==> src/rtl/wave_capture.sv <==
// Writer side of the double-buffered waveform RAM. It arms on a rising zero crossing and writes 256 offset-binary samples into the half the display is not reading.
// Optional forced trigger after TRIGGER_TIMEOUT armed strobes: define WAVE_CAPTURE_TIMEOUT_EN.
module wave_capture #(
  parameter int SAMPLE_WIDTH    = 16,
  parameter int DECIMATION      = 1,
  parameter int TRIGGER_TIMEOUT = 1024
) (
  input  logic                    clk,
  input  logic                    reset,
  input  logic                    new_sample_ready,
  input  logic [SAMPLE_WIDTH-1:0] new_sample_in,
  input  logic                    wave_display_idle,
  output logic [8:0]              write_address,
  output logic                    write_enable,
  output logic [7:0]              write_sample,
  output logic                    read_index
);

  typedef enum logic [1:0] {ARMED, ACTIVE, WAIT} state_t;

  state_t     state, state_next;
  logic [7:0] index, index_next;
  logic [7:0] dec_count, dec_next;
  logic       prev_msb;
  logic [7:0] s8, converted, write_index;
  logic       rising, dec_wrap, trigger, write_now, toggle_read;

  assign s8        = new_sample_in[SAMPLE_WIDTH-1 -: 8];
  assign converted = {~s8[7], s8[6:0]};
  assign rising    = prev_msb & ~s8[7];
  assign dec_wrap  = (dec_count == 8'(DECIMATION - 1));

  // Only the top byte of each sample is displayed; the rest is deliberately dropped.
  if (SAMPLE_WIDTH > 8) begin : g_low_bits
    logic unused_low_bits;
    assign unused_low_bits = ^new_sample_in[SAMPLE_WIDTH-9:0];
  end

`ifdef WAVE_CAPTURE_TIMEOUT_EN
  localparam int TW = $clog2(TRIGGER_TIMEOUT + 1);
  logic [TW-1:0] timeout_count;
  logic          timeout_hit;

  assign timeout_hit = (timeout_count == TW'(TRIGGER_TIMEOUT - 1));
  assign trigger     = rising | timeout_hit;

  // Counts strobes spent in ARMED; cleared whenever the block is elsewhere so each arming starts fresh.
  always_ff @(posedge clk or posedge reset) begin
    if (reset)
      timeout_count <= '0;
    else if (state != ARMED)
      timeout_count <= '0;
    else if (new_sample_ready)
      timeout_count <= timeout_count + 1'b1;
  end
`else
  assign trigger = rising;
`endif

  always_ff @(posedge clk or posedge reset) begin
    if (reset) begin
      state     <= ARMED;
      index     <= '0;
      dec_count <= '0;
      prev_msb  <= 1'b0;
    end else begin
      state     <= state_next;
      index     <= index_next;
      dec_count <= dec_next;
      if (new_sample_ready)
        prev_msb <= s8[7];
    end
  end

  always_comb begin
    state_next = state;
    index_next = index;
    dec_next   = dec_count;
    case (state)
      ARMED: begin
        if (new_sample_ready && trigger) begin
          state_next = ACTIVE;
          index_next = 8'd1;
          dec_next   = '0;
        end
      end
      ACTIVE: begin
        if (new_sample_ready) begin
          dec_next = dec_wrap ? 8'd0 : dec_count + 8'd1;
          if (dec_wrap) begin
            index_next = index + 8'd1;
            if (index == 8'd255)
              state_next = WAIT;
          end
        end
      end
      WAIT: begin
        if (wave_display_idle)
          state_next = ARMED;
      end
      default: state_next = ARMED;
    endcase
  end

  always_comb begin
    write_now   = 1'b0;
    write_index = index;
    toggle_read = 1'b0;
    case (state)
      ARMED: begin
        if (new_sample_ready && trigger) begin
          write_now   = 1'b1;
          write_index = 8'd0;
        end
      end
      ACTIVE:  write_now   = new_sample_ready & dec_wrap;
      WAIT:    toggle_read = wave_display_idle;
      default: write_now   = 1'b0;
    endcase
  end

  // Writes always target the half opposite the display, so the displayed half stays stable.
  always_ff @(posedge clk or posedge reset) begin
    if (reset) begin
      write_enable  <= 1'b0;
      write_address <= '0;
      write_sample  <= '0;
      read_index    <= 1'b0;
    end else begin
      write_enable <= write_now;
      if (write_now) begin
        write_address <= {~read_index, write_index};
        write_sample  <= converted;
      end
      if (toggle_read)
        read_index <= ~read_index;
    end
  end

endmodule
==> config.mk <==
export PLATFORM = ihp-sg13g2
export DESIGN_NAME = wave_capture
export DESIGN_NICKNAME = d
export VERILOG_FILES = /design/src/rtl/wave_capture.sv
export SDC_FILE = /design/constraint.sdc
export NUM_CORES = 1
export LEC_CHECK = 0
export ABC_CLOCK_PERIOD_IN_PS = 1350
export BUFFER_PORTS_ARGS = -buffer_cell sg13g2_buf_2
export CAP_MARGIN = 20
export CORE_MARGIN = 24
export CORE_UTILIZATION = 55
export DETAILED_ROUTE_END_ITERATION = 6
export PLACE_DENSITY = 0.81
export SLEW_MARGIN = 5
export SYNTH_ARGS = -nofsm -noshare
export SYNTH_HDL_FRONTEND = slang
export SYNTH_SLANG_ARGS = --single-unit
==> constraint.sdc <==
create_clock -name clk -period 1.35 [get_ports clk]
set_input_delay 0.135 -clock clk [delete_from_list [all_inputs] [get_ports clk]]
set_output_delay 0.135 -clock clk [all_outputs]
set_load 0.1 [all_outputs]
# Word-level counts from Yosys, hierarchy flattened
# Cells that the tools add are included.
# word_totals
regBits	38
input_bits	20
output_inout_bits	19
wordCells	48
# classes
addsub	2
eq_ne	8
mux	19
n_bitwise	4
reduce_logical	7
# ops
operator	n
$mux W8	8
$pmux W8 S2	2
$add A8 B1 Y8 const B	2
$mux W2	5
$ne A2 B2 Y1 const B	5
$eq A8 B8 Y1 const B	1
$logic_not A8 Y1	1
$pmux W2 S3	1
$reduce_and A5 Y1	1
$reduce_and A4 Y1	1
$reduce_and A3 Y1	1
$and A1 B1 Y1	2
$eq A2 B1 Y1 const B	1
$eq A2 B2 Y1 const B	1
$logic_not A2 Y1	1
$mux W1	2
$not A1 Y1	2
$pmux W1 S2	1
$reduce_bool A2 Y1	1
$logic_and A1 B1 Y1	1

# Logic depth before layout (Yosys ltp)
# Gate-level depths: netlist (run 1).
# depth
ltp_word	5
ltp_mapped	9
mapped_depth_nobuf	6

# Worst setup path after synthesis (run 1)
# OpenSTA, ideal clock, no wires.
# synth_path
path_type	register -> register
startpoint	register dec_count[0]
endpoint	register write_sample[0]
setup_ns	0.126
t_arrival_ns	0.943
t_required_ns	1.224
slack_ns	0.281
stages_incl_launch_ff	8
n_path_buf	2
synth_period_minus_slack_ns	1.069
cell_sequence	dfrbpq_1 -> nor4_2 -> a21oi_2 -> or2_1 -> buf_8 -> inv_16 -> buf_16 -> mux2_1
# synth_via
elab_chain_len	3
# synth_rtl
item	line	rtl
from (decl)	23	logic [7:0] dec_count, dec_next;
from (signal assigned)	69	dec_count <= dec_next;
$logic_not A8 Y1	31	assign dec_wrap = (dec_count == 8'(DECIMATION - 1));
$and A1 B1 Y1	116	ACTIVE: write_now = new_sample_ready & dec_wrap;
$pmux W1 S2	109	case (state)
to (signal assigned)	133	write_sample <= converted;
to (decl)	15	output logic [7:0] write_sample,
# No other way between the ends.
# A chain may end at the register's enable or synchronous reset.

# Worst setup path in the final report (run 1)
# layout_path
startpoint	register dec_count[4]
endpoint	register index[1]
# layout_via
elab_chain_len	3
# layout_rtl
item	line	rtl
$logic_not A8 Y1	31	
$ne A2 B2 Y1 (no source line)	-	
$reduce_and A4 Y1 (no source line)	-	
to (signal assigned)	68	index <= index_next;
to (decl)	22	logic [7:0] index, index_next;
# No other way between the ends.

==> summary.md, run 1 <==
| Metric | Value |
|---|---|
| Outcome | complete, no violations |
| Critical path's largest stage delay | between 0.2 and 0.25 ns |
| Kind of critical path | register to register |
| Layout cell share with drive strength beyond 1 | about 25% |
| Tmin final | 1.27 ns |
| Tap Count | 0 |
| VDD IR-drop max | about 0.0091 V |
| First-pass GRT wire length | roughly 9000 um |
| WL Metal3 | 2560 um |
| Placed insts | approximately 210 |
| Max-slew headroom | 90.2% |
| Crit end category | register |
| Hold Crit Class | primary input to register |
| Area occupied by multi-input gates | approximately 1200 um2 |
| Logic gate share of total power | roughly 37% |
| DP Area | 3590 um2 |
| Most used flip-flop cell after synthesis | dfrbpq_1 |
| Syn_nets | a little under 200 |
| Design Area, Final | 3730 um2 |
| Starting DRT DRC Count | 97 |
| Final Setup Violations | 0 |
| Worst path required time | approximately 1.5 ns |
| Crit start category | register |
| Setup total negative slack | 0 ns |
| Drt pass-1 iters | 4 |
| Hold WS | roughly 0.074 ns |
| Vias in the first global route | roughly 1.4k |
| Sequential share of power | about half |
| DRC viols | 0 |
| Internal | between 0.002 and 0.003 W |
| Via count | approximately 1.4k |
| Flip-flop and latch area | 1860 um2 |
| Nets@finish | approximately 240 |
| Core Util, Final | a little over three fifths |
| Clock power frac | 12.2% |
| Period Utilization, post-route | between 90 and 100% |
| Vias per cell | 6.21 |
| Synth Warn # | 1 |
| Number of clock sinks | 38 |
| DIE AREA | between 15000 and 20000 um2 |
| Synth Register Bits | 38 |
| CTS tree | built |
| Netlist cell types | 33 |
| Sequential area share after synthesis | a little under three fifths |
| Wirelength per Cell | 25.6 um |
| Max clock buf depth | 2 |
| Routed wl Metal4 | approximately 150 um |
| Max-fanout violation count | 0 |
| Post-Synthesis Cells | 173 |
| Core area | 5910 um2 |
| Detail Placement HPWL | 4400 um |
| Worst-skew pair later-pin latency | around 0.23 ns |
| Post-cts sizing count | 0 |
| Root Buffer | buf_4 |
| Initial antenna violation count | 0 |
| Reg clk slew, reported paths | 0.04 ns |
| CP Data Arrival Time | around 1.4 ns |
| Post-CTS Setup Inserts | 0 |
| Crit-path slowest cell | dfrbpq_1 |
| Max-Cap Viols | 0 |
| # diodes | 0 |
| P_sw | around 0.0015 W |
| Congestion Overflow GR | 0 |
| Sw frac | 37.1% |
| Worst clock skew | approximately 0.0040 ns |
| Max Clock Freq | between 700 and 800 MHz |
| Starting Density | a little under three fifths |
| Post-Synthesis Cell Area | between 3000 and 4000 um2 |
| CTS buffer count | 9 |
| Metal2 wire length | 2980 um |
| Crit path max fanout | 8 |
| Area Growth Syn to Fin | 10.5% |
| RePlAce Congestion | between 0.5 and 0.6 |
| H-tree levels | 3 |
| GR Util All Layers | 5.31% |
| Fin cells | around 220 |
| Filler Cells Inserted | 300 |
| Crit-path cells | nor4_2, a21oi_2, or2_2, buf_2, nor3_1, a21o_1 |
| Chip width | roughly 130 um |
| IO Count | 39 |
| Final Hold Violating Endpoints | 0 |
| # rows | 20 |
| Max Slew Vio Count | 0 |
| PortBufs | 30 |
| Cell area power density | approximately 1100 nW/um2 |
| Die Y | 126 um |
| Hold_buf cts | 0 |
| Slew @ Worst Pin | about 0.25 ns |
| Largest net degree at the start of global routing | 9 |
| Avg Inst Size Synth | 19.5 um2 |
| Leakage | around 160 nW |
| Top sig layer | Metal4 |
| Final wirelength | 5690 um |
| RSZ-0062 raised after global routing | no |
| ANT nets after route | 0 |
registers in the layout, summed over array words and instances (netlist names):
name / cells
write_address: 9
write_sample: 8
prev_msb: 1
index: 8
write_enable: 1
read_index: 1
dec_count: 8
state: 2
cell usage in the layout, fill, tap and decap left out:
cell	instances
a21o_1	3
a21o_2	1
a21oi_1	5
a21oi_2	1
a22oi_1	2
and2_1	2
and3_1	3
and3_2	1
and4_1	2
and4_2	1
buf_1	13
buf_2	36
buf_4	10
dfrbpq_1	38
inv_1	14
inv_16	1
mux2_1	9
nand2_1	4
nand2b_1	2
nand3_1	14
nand3b_1	1
nand4_1	5
nor2_1	14
nor2b_2	2
nor3_1	4
nor4_1	1
nor4_2	2
o21ai_1	22
or2_1	1
or2_2	1
xnor2_1	1
xor2_1	6
cell type report:
cell class              instances  area share [%]
inverters                      13            2.68
repair buffers                 50            11.7
flip-flops and latches         38            49.9
clock buffers                   9            3.50
multi-input cells             110            32.0
clock inverters                 2           0.292
metal layers:
layer / up-vias / global-route usage (%)
Metal5: - / 0
Metal4: 0 / 0
Metal3: 29 / 8.00
Metal2: 623 / 13.9
Metal1: 726 / -
kinds of logic after synthesis:
group | synth area share (%)
AO/OA/AOI/OAI | 9.89
XOR/XNOR | 3.01
buffers and inverters | 9.62
flip-flops | 55.1
multiplexers | 4.84
AND/OR/NAND/NOR | 17.5
critical path: cells and delay by family, from the launching register on:
| kind | cells | cell delay, ns |
|---|---|---|
| compound gates | 2 | 0.21 |
| buf+inv | 1 | 0.15 |
| flops | 1 | 0.22 |
| simple gates | 3 | 0.58 |
synthesized netlist by cell type, drive strengths merged, types with 3 or more instances:
cell type	count	area share [%]
and3	4	1.5
mux2	9	4.8
nor4	3	1.6
buf	12	6.7
nor3	4	1.1
nand3	14	3.8
and4	3	1.3
o21ai	22	5.9
a21oi	6	1.8
nand2	4	0.86
inv	13	3.0
dfrbpq	38	55
nor2	14	3.0
nand4	5	1.6
xor2	6	2.6
a21o	4	1.6
power by group through the flow:
| stage | logic (W) | registers (W) | clock network (W) |
|---|---|---|---|
| detailed placement | 0.00154 | 0.00208 | 0 |
| global placement | 0.00150 | 0.00207 | 0 |
| floorplan | 0.000653 | 0.00277 | 0 |
| finish | 0.00153 | 0.00207 | 0.000501 |
| global route | 0.00163 | 0.00210 | 0.000562 |
| CTS | 0.00154 | 0.00207 | 0.000509 |
per-stage QoR:
stage,power [W],setup WS (ns)
after detailed placement,0.00362,0.0919
final,0.00410,0.0832
after floorplan,0.00342,0.281
after global placement,0.00357,0.125
after global routing,0.00429,0.0183
after CTS,0.00412,0.0682
final timing paths:
| kind | slack, ns | startpoint | end | depth (start not counted) |
|---|---|---|---|---|
| min in group asynchronous | 0.27 | reset | dec_count[2] | 2 |
| worst max-delay path | 0.08 | dec_count[4] | index[1] | 6 |
| worst max register to register | 0.08 | dec_count[4] | index[1] | 6 |
| worst min-delay path | 0.07 | new_sample_in[15] | write_sample[7] | 2 |
| max in group asynchronous | 0.71 | reset | write_address[3] | 4 |
| worst min register to register | 0.29 | write_address[8] | write_address[8] | 2 |
Power figures use the tool's default switching activity.
==> run 2, diff against run 1 <==
- ABC_AREA: not set -> 1
- CORE_UTILIZATION: 55 -> 54
==> run 2 against run 1 <==
- setup slack improved by 0.073 ns
- critical endpoint is now write_address[3]
- critical path depth is 3 higher
- first-iteration DRC count fell by 19%
- total power rose by 4.2%
- critical path type unchanged
- global-route usage fell by 0.62 points
- die area fell by 2.4%
- largest cell class unchanged
==> summary.md, run 2 <==
| Metric | Value |
|---|---|
| Crit path max fanout | 8 (unchanged) |
| Register with the most flip-flops | write_address |
| Hold Path End | write_sample[7] |
| Final wirelength | 4980 um (-12%) |
| Commonest cells after routing, fill and taps aside | 38 x dfrbpq_1, 36 x inv_1, 33 x buf_2 |
| Critical path's largest stage delay | 0.19 ns (-0.03 ns) |
| Starting DRT DRC Count | 79 (-19%) |
| Crit-path slowest cell | dfrbpq_1 |
| Netlist cell types | 23 (-30%) |
| Tmin final | 1.19 ns (-0.0726 ns) |
| Leakage | 134 nW (-15%) |
| Hold_buf cts | 0 (unchanged) |
| Area Growth Syn to Fin | 14.6% |
| Post-Synthesis Cells | 193 (+12%) |
| RSZ-0062 raised after global routing | no |
| Post-synth top area share | 58.4% (+3.2 points) |
| Max reg flops | 9 (unchanged) |
| Most used flip-flop cell after synthesis | dfrbpq_1 |
| CTS buffer count | 9 (unchanged) |
| Outcome | complete, no violations |
| Post-CTS Setup Inserts | 0 (unchanged) |
| Hold Crit Class | primary input to register |
| Kind of critical path | register to register |
| VDD IR-drop max | 0.00771 V (-16%) |
| Avg Inst Size Synth | 16.5 um2 (-15%) |
| First-pass GRT wire length | 7990 um (-13%) |
| # rows | 19 (-5.0%) |
| ANT nets after route | 0 (unchanged) |
| Worst path required time | 1.44 ns (-0.02 ns) |
| Detail Placement HPWL | 4030 um (-8.5%) |
| Max-slew headroom | 90.9% (+0.77 points) |
| Vias in the first global route | 1331 (-5.9%) |
| Chip width | 125 um (-1.2%) |
| Largest net degree at the start of global routing | 9 (unchanged) |
| Most frequent cell after synthesis | dfrbpq_1 |
| Die Y | 125 um (-1.2%) |
| Initial antenna violation count | 0 (unchanged) |
| Vias per cell | 5.56 (-10%) |
| Crit start category | register |
| CTS tree | built |
| DP Area | 3510 um2 (-2.1%) |
| Core area | 5520 um2 (-6.7%) |
| Synth Register Bits | 38 (unchanged) |
| Via count | 1356 (-1.6%) |
| Reg clk slew, reported paths | 0.04 ns (about the same) |
| Max-Cap Viols | 0 (unchanged) |
| Nets@finish | 264 (+9.1%) |
| Max Slew Vio Count | 0 (unchanged) |
| Wirelength per Cell | 20.4 um (-20%) |
| Crit-path cells | nor2_1, nand3_1, nor2_1, nor2_1, nor2_2, buf_8, buf_2, nand3_1, o21ai_1 |
| Cell area power density | 1170 nW/um2 (+6.4%) |
| Root Buffer | buf_4 |
| GR Util All Layers | 4.69% (-0.62 points) |
| Crit end category | register |
| RePlAce Congestion | 0.481 (-11%) |
| Max clock buf depth | 2 (unchanged) |
| Starting Density | 57.8% (+0.74 points) |
| PortBufs | 30 (unchanged) |
| R2R Setup Slk | 0.16 ns (+0.07 ns) |
| Worst Min Path Start | new_sample_in[15] |
| DIE AREA | 15600 um2 (-2.4%) |
| Worst-skew pair later-pin latency | 0.22 ns (about the same) |
| Slew @ Worst Pin | 0.227 ns (-0.0193 ns) |
| Drt pass-1 iters | 4 (unchanged) |
| DRC viols | 0 (unchanged) |
| IO Count | 39 (unchanged) |
| Worst clock skew | 0.00377 ns (-0.000226 ns) |
| Post-synth top area cell | dfrbpq_1 |
| Setup total negative slack | 0 ns (unchanged) |
| Worst r2r dst | write_address[3] |
| H-tree levels | 3 (unchanged) |
| Period Utilization, post-route | 88.5% (-5.4 points) |
| Max-fanout violation count | 0 (unchanged) |
| Layout cell share with drive strength beyond 1 | 20.1% (-5.1 points) |
| Final Setup Violations | 0 (unchanged) |
| Tap Count | 0 (unchanged) |
| Syn_nets | 213 (+10%) |
| Most used cell, CP | nor2_1 |
| Post-cts sizing count | 0 (unchanged) |
| CP Data Arrival Time | 1.28 ns (-0.10 ns) |
| # diodes | 0 (unchanged) |
| Synth Warn # | 1 (unchanged) |
| Post-synth top cells | 38 x dfrbpq_1, 34 x inv_1, 26 x nand2_1 |
| Design Area, Final | 3650 um2 (-2.0%) |
| Number of clock sinks | 38 (unchanged) |
| Max Clock Freq | 837 MHz (+6.1%) |
| Top area cells in the synthesized netlist | dfrbpq_1 58%, nand2_1 5.9%, inv_1 5.8%, nand3_1 4.6%, a21oi_1 4.0% |
| Hold Path Depth | 2 (unchanged) |
| Congestion Overflow GR | 0 (unchanged) |
| Worst R2R Start | dec_count[0] |
| Post-Synthesis Cell Area | 3190 um2 (-5.5%) |
| Most common cell after layout, fill and taps aside | dfrbpq_1 |
| Sequential area share after synthesis | 58.4% (+3.2 points) |
| Final Hold Violating Endpoints | 0 (unchanged) |
| FF-to-FF path depth | 9 (+3) |
-- run 2: cell type report --
cell class / count / area [um2]
flip-flops and latches: 38 / 1860
clock inverters: 2 / 10.9
repair buffers: 47 / 417
inverters: 36 / 200
multi-input cells: 112 / 1030
clock buffers: 9 / 131
fillers: 283 / 1860
-- run 2: worst max-delay path, delay by kind of cell (launching register included) --
family,cells,cell delay [ns]
flops,1,0.19
compound gates,1,0.05
buf+inv,2,0.24
simple gates,6,0.57
-- run 2: metrics by stage --
stage	cells	hold WS, ns	utilization (%)	setup slack (ns)	power, W
final	244	0.0654	66.3	0.156	0.00428
after global routing	244	0.0432	66.3	0.00800	0.00450
after CTS	244	0.0550	66.3	0.161	0.00431
after detailed placement	233	0.286	63.7	0.176	0.00383
after global placement	233	0.277	63.7	0.200	0.00378
after floorplan	193	0.208	-	0.314	0.00349
-- run 2: kinds of logic after synthesis --
family                    count (synthesis)  share of synthesized area, %
and+or+nand+nor                          75                          19.6
buffers and inverters                    43                          9.22
DFF                                      38                          58.4
AOI/OAI and AO/OA                        29                          8.36
muxes                                     7                          3.98
xor gates and xnor gates                  1                         0.455
-- run 2: how the worst max path moves through the flow --
stage                 startpoint          endpoint  slack, ns  cells past startpoint
detailed placement      state[0]  write_address[3]       0.18                      9
finish              dec_count[0]  write_address[3]       0.16                      9
global placement        state[0]   write_sample[2]       0.20                      8
CTS                     state[0]  write_address[3]       0.16                      9
global route        dec_count[0]  write_address[3]      0.008                      9
floorplan               state[0]   write_sample[0]       0.31                      8
-- run 2: layer usage --
| metal | vias to the layer above | wire [um] | part of all wire, % | track usage [%] |
|---|---|---|---|---|
| Metal1 | 758 | - | - | - |
| Metal4 | 3 | 133 | 2.7 | 0 |
| Metal2 | 564 | 2980 | 60 | 13.0 |
| Metal5 | - | 26 | 0.52 | 0 |
| Metal3 | 31 | 1840 | 37 | 6.52 |
-- run 2: power by group --
group / total (W) / switching (W) / internal [W]
clock: 0.000481 / 0.000233 / 0.000248
combinational: 0.00161 / 0.00119 / 0.000428
sequential: 0.00218 / 0.000133 / 0.00205
==> run 3, diff against run 2 <==
- CORE_MARGIN: 24 -> not set
==> run 3 against run 2 <==
- sequential share of layout area is 0.80 points lower
- routed wire length is 3.2% lower
- core utilization is 1.5 points higher
- clock power hardly changed
- critical path depth is 2 higher
- clock skew is 0.00093 ns higher
==> summary.md, run 3 (synthesized netlist as in run 2, its figures left out) <==
| Metric | Value |
|---|---|
| Max-fanout violation count | 0 (unchanged) |
| Commonest cells after routing, fill and taps aside | 38 x dfrbpq_1, 36 x inv_1, 34 x buf_2 |
| CTS buffer count | 9 (unchanged) |
| RePlAce Congestion | 0.448 (-6.9%) |
| CTS tree | built |
| Root Buffer | buf_4 |
| Final Setup Violations | 0 (unchanged) |
| Largest net degree at the start of global routing | 9 (unchanged) |
| Worst R2R Start | state[0] |
| Area occupied by multi-input gates | 1040 um2 (+0.35%) |
| Cell area power density | 1160 nW/um2 (-0.81%) |
| Kind of critical path | register to register |
| Chip width | 112 um (-10%) |
| DP Area | 3540 um2 (+0.67%) |
| Initial antenna violation count | 0 (unchanged) |
| Max-slew headroom | 90.4% (-0.54 points) |
| Drt pass-1 iters | 4 (unchanged) |
| Filler Cells Inserted | 261 (-7.8%) |
| # rows | 19 (unchanged) |
| PortBufs | 30 (unchanged) |
| H-tree levels | 3 (unchanged) |
| R2R Setup Slk | 0.19 ns (+0.03 ns) |
| Crit end category | register |
| First-pass GRT wire length | 8340 um (+4.3%) |
| Max reg flops | 9 (unchanged) |
| Vias in the first global route | 1387 (+4.2%) |
| Tmin final | 1.16 ns (-0.0345 ns) |
| Worst clock skew | 0.00470 ns (+0.000932 ns) |
| ANT nets after route | 0 (unchanged) |
| Max Clock Freq | 862 MHz (+3.0%) |
| Congestion Overflow GR | 0 (unchanged) |
| Via count | 1345 (-0.81%) |
| Flip-flop and latch area | 1860 um2 (unchanged) |
| DIE AREA | 12500 um2 (-20%) |
| Max clock buf depth | 2 (unchanged) |
| Sw frac | 36.0% (-0.29 points) |
| Worst r2r dst | dec_count[7] |
| Final worst slack | 0.190 ns (+0.0345 ns) |
| Starting Density | 58.2% (+0.36 points) |
| FF-to-FF path depth | 11 (+2) |
| Most common cell after layout, fill and taps aside | dfrbpq_1 |
| Leakage | 131 nW (-2.2%) |
| DRC viols | 0 (unchanged) |
| Vias per cell | 5.40 (-2.8%) |
| Reg clk slew, reported paths | 0.04 ns (about the same) |
| Detail Placement HPWL | 3970 um (-1.5%) |
| GR Util All Layers | 6.17% (+1.5 points) |
| Period Utilization, post-route | 85.9% (-2.6 points) |
| Starting DRT DRC Count | 67 (-15%) |
| Final Hold Violating Endpoints | 0 (unchanged) |
| Core area | 5480 um2 (-0.63%) |
| Sequential share of power | 50.6% (-0.4 points) |
| Worst Min Path Start | new_sample_in[15] |
| Area Growth Syn to Fin | 16.4% |
| CP Data Arrival Time | 1.26 ns (-0.02 ns) |
| Max-Cap Viols | 0 (unchanged) |
| Nets@finish | 269 (+1.9%) |
| Final wirelength | 4830 um (-3.2%) |
| Worst slack, placed | 0.141 ns (-0.0344 ns) |
| Design Area, Final | 3710 um2 (+1.6%) |
| VDD IR-drop max | 0.00603 V (-22%) |
| Clock power frac | 11.1% (about the same) |
| # diodes | 0 (unchanged) |
| Layout cell share with drive strength beyond 1 | 20.9% (+0.80 points) |
| Max Slew Vio Count | 0 (unchanged) |
| Worst-skew pair later-pin latency | 0.22 ns (about the same) |
| IO Count | 39 (unchanged) |
| Hold Crit Class | primary input to register |
| P_sw | 0.00155 W (about the same) |
| Outcome | complete, no violations |
| Critical path origin | state[0] |
| Setup total negative slack | 0 ns (unchanged) |
| Internal | 0.00276 W (+1.2%) |
| Logic gate share of total power | 38.3% (+0.5 points) |
| Tap Count | 0 (unchanged) |
| Worst setup path endpoint | dec_count[7] |
| Die Y | 112 um (-10%) |
| Number of clock sinks | 38 (unchanged) |
| Register with the most flip-flops | write_address |
| Slew @ Worst Pin | 0.240 ns (+0.0134 ns) |
| Worst path required time | 1.45 ns (about the same) |
| Crit start category | register |
| Crit path max fanout | 6 (-2) |
| Wirelength per Cell | 19.4 um (-5.1%) |
| Hold_buf cts | 0 (unchanged) |
| RSZ-0062 raised after global routing | no |
[run 3: through the flow]
stage          hold slack, ns  instances  util [%]  power [W]
6_report               0.0695        249      67.7    0.00431
5_1_grt                0.0588        249      67.7    0.00455
4_1_cts                0.0594        247      67.1    0.00431
3_5_place_dp            0.284        236      64.5    0.00383
3_3_place_gp            0.277        236      64.5    0.00378
2_1_floorplan           0.208        193         -    0.00349
[run 3: worst min path at each step]
stage / endpoint / depth (start not counted)
2_1_floorplan: write_sample[7] / 1
3_3_place_gp: write_address[2] / 2
3_5_place_dp: dec_count[2] / 2
4_1_cts: write_sample[7] / 2
5_1_grt: write_sample[7] / 2
6_report: write_sample[7] / 2
[run 3: critical path: stages, from the launching register on]
cell and delay (ns):
dfrbpq_1 0.22, inv_1 0.07, nor2_2 0.07, nand2_1 0.07
nand2_2 0.05, buf_1 0.13, nand2_1 0.11, nor2_1 0.09
nand2_1 0.10, nand2_1 0.05, nand2_1 0.05, nor2_1 0.05
[run 3: per-layer routing]
layer	vias up	track usage [%]	share of wire (%)	wire length, um
Metal5	-	0	0	0
Metal4	0	0.154	2.8	136
Metal3	21	8.46	38	1810
Metal2	556	17.2	60	2880
Metal1	768	-	-	-
[run 3: cell type report]
type                    instances  area share [%]
flip-flops and latches         38            50.1
multi-input cells             112            28.0
repair buffers                 52            12.7
inverters                      36            5.38
clock buffers                   9            3.52
clock inverters                 2           0.293
[run 3: power groups by stage]
stage          clock, W  combinational [W]  sequential, W
2_1_floorplan         0           0.000581        0.00291
3_3_place_gp          0            0.00160        0.00218
3_5_place_dp          0            0.00163        0.00220
4_1_cts        0.000495            0.00163        0.00219
5_1_grt        0.000541            0.00179        0.00222
6_report       0.000480            0.00165        0.00218
[run 3: repair_timing]
action                                  in CTS  in global routing
resized for setup                            0                  1
endpoints found under the setup margin       0                  9
setup buffers                                0                  2
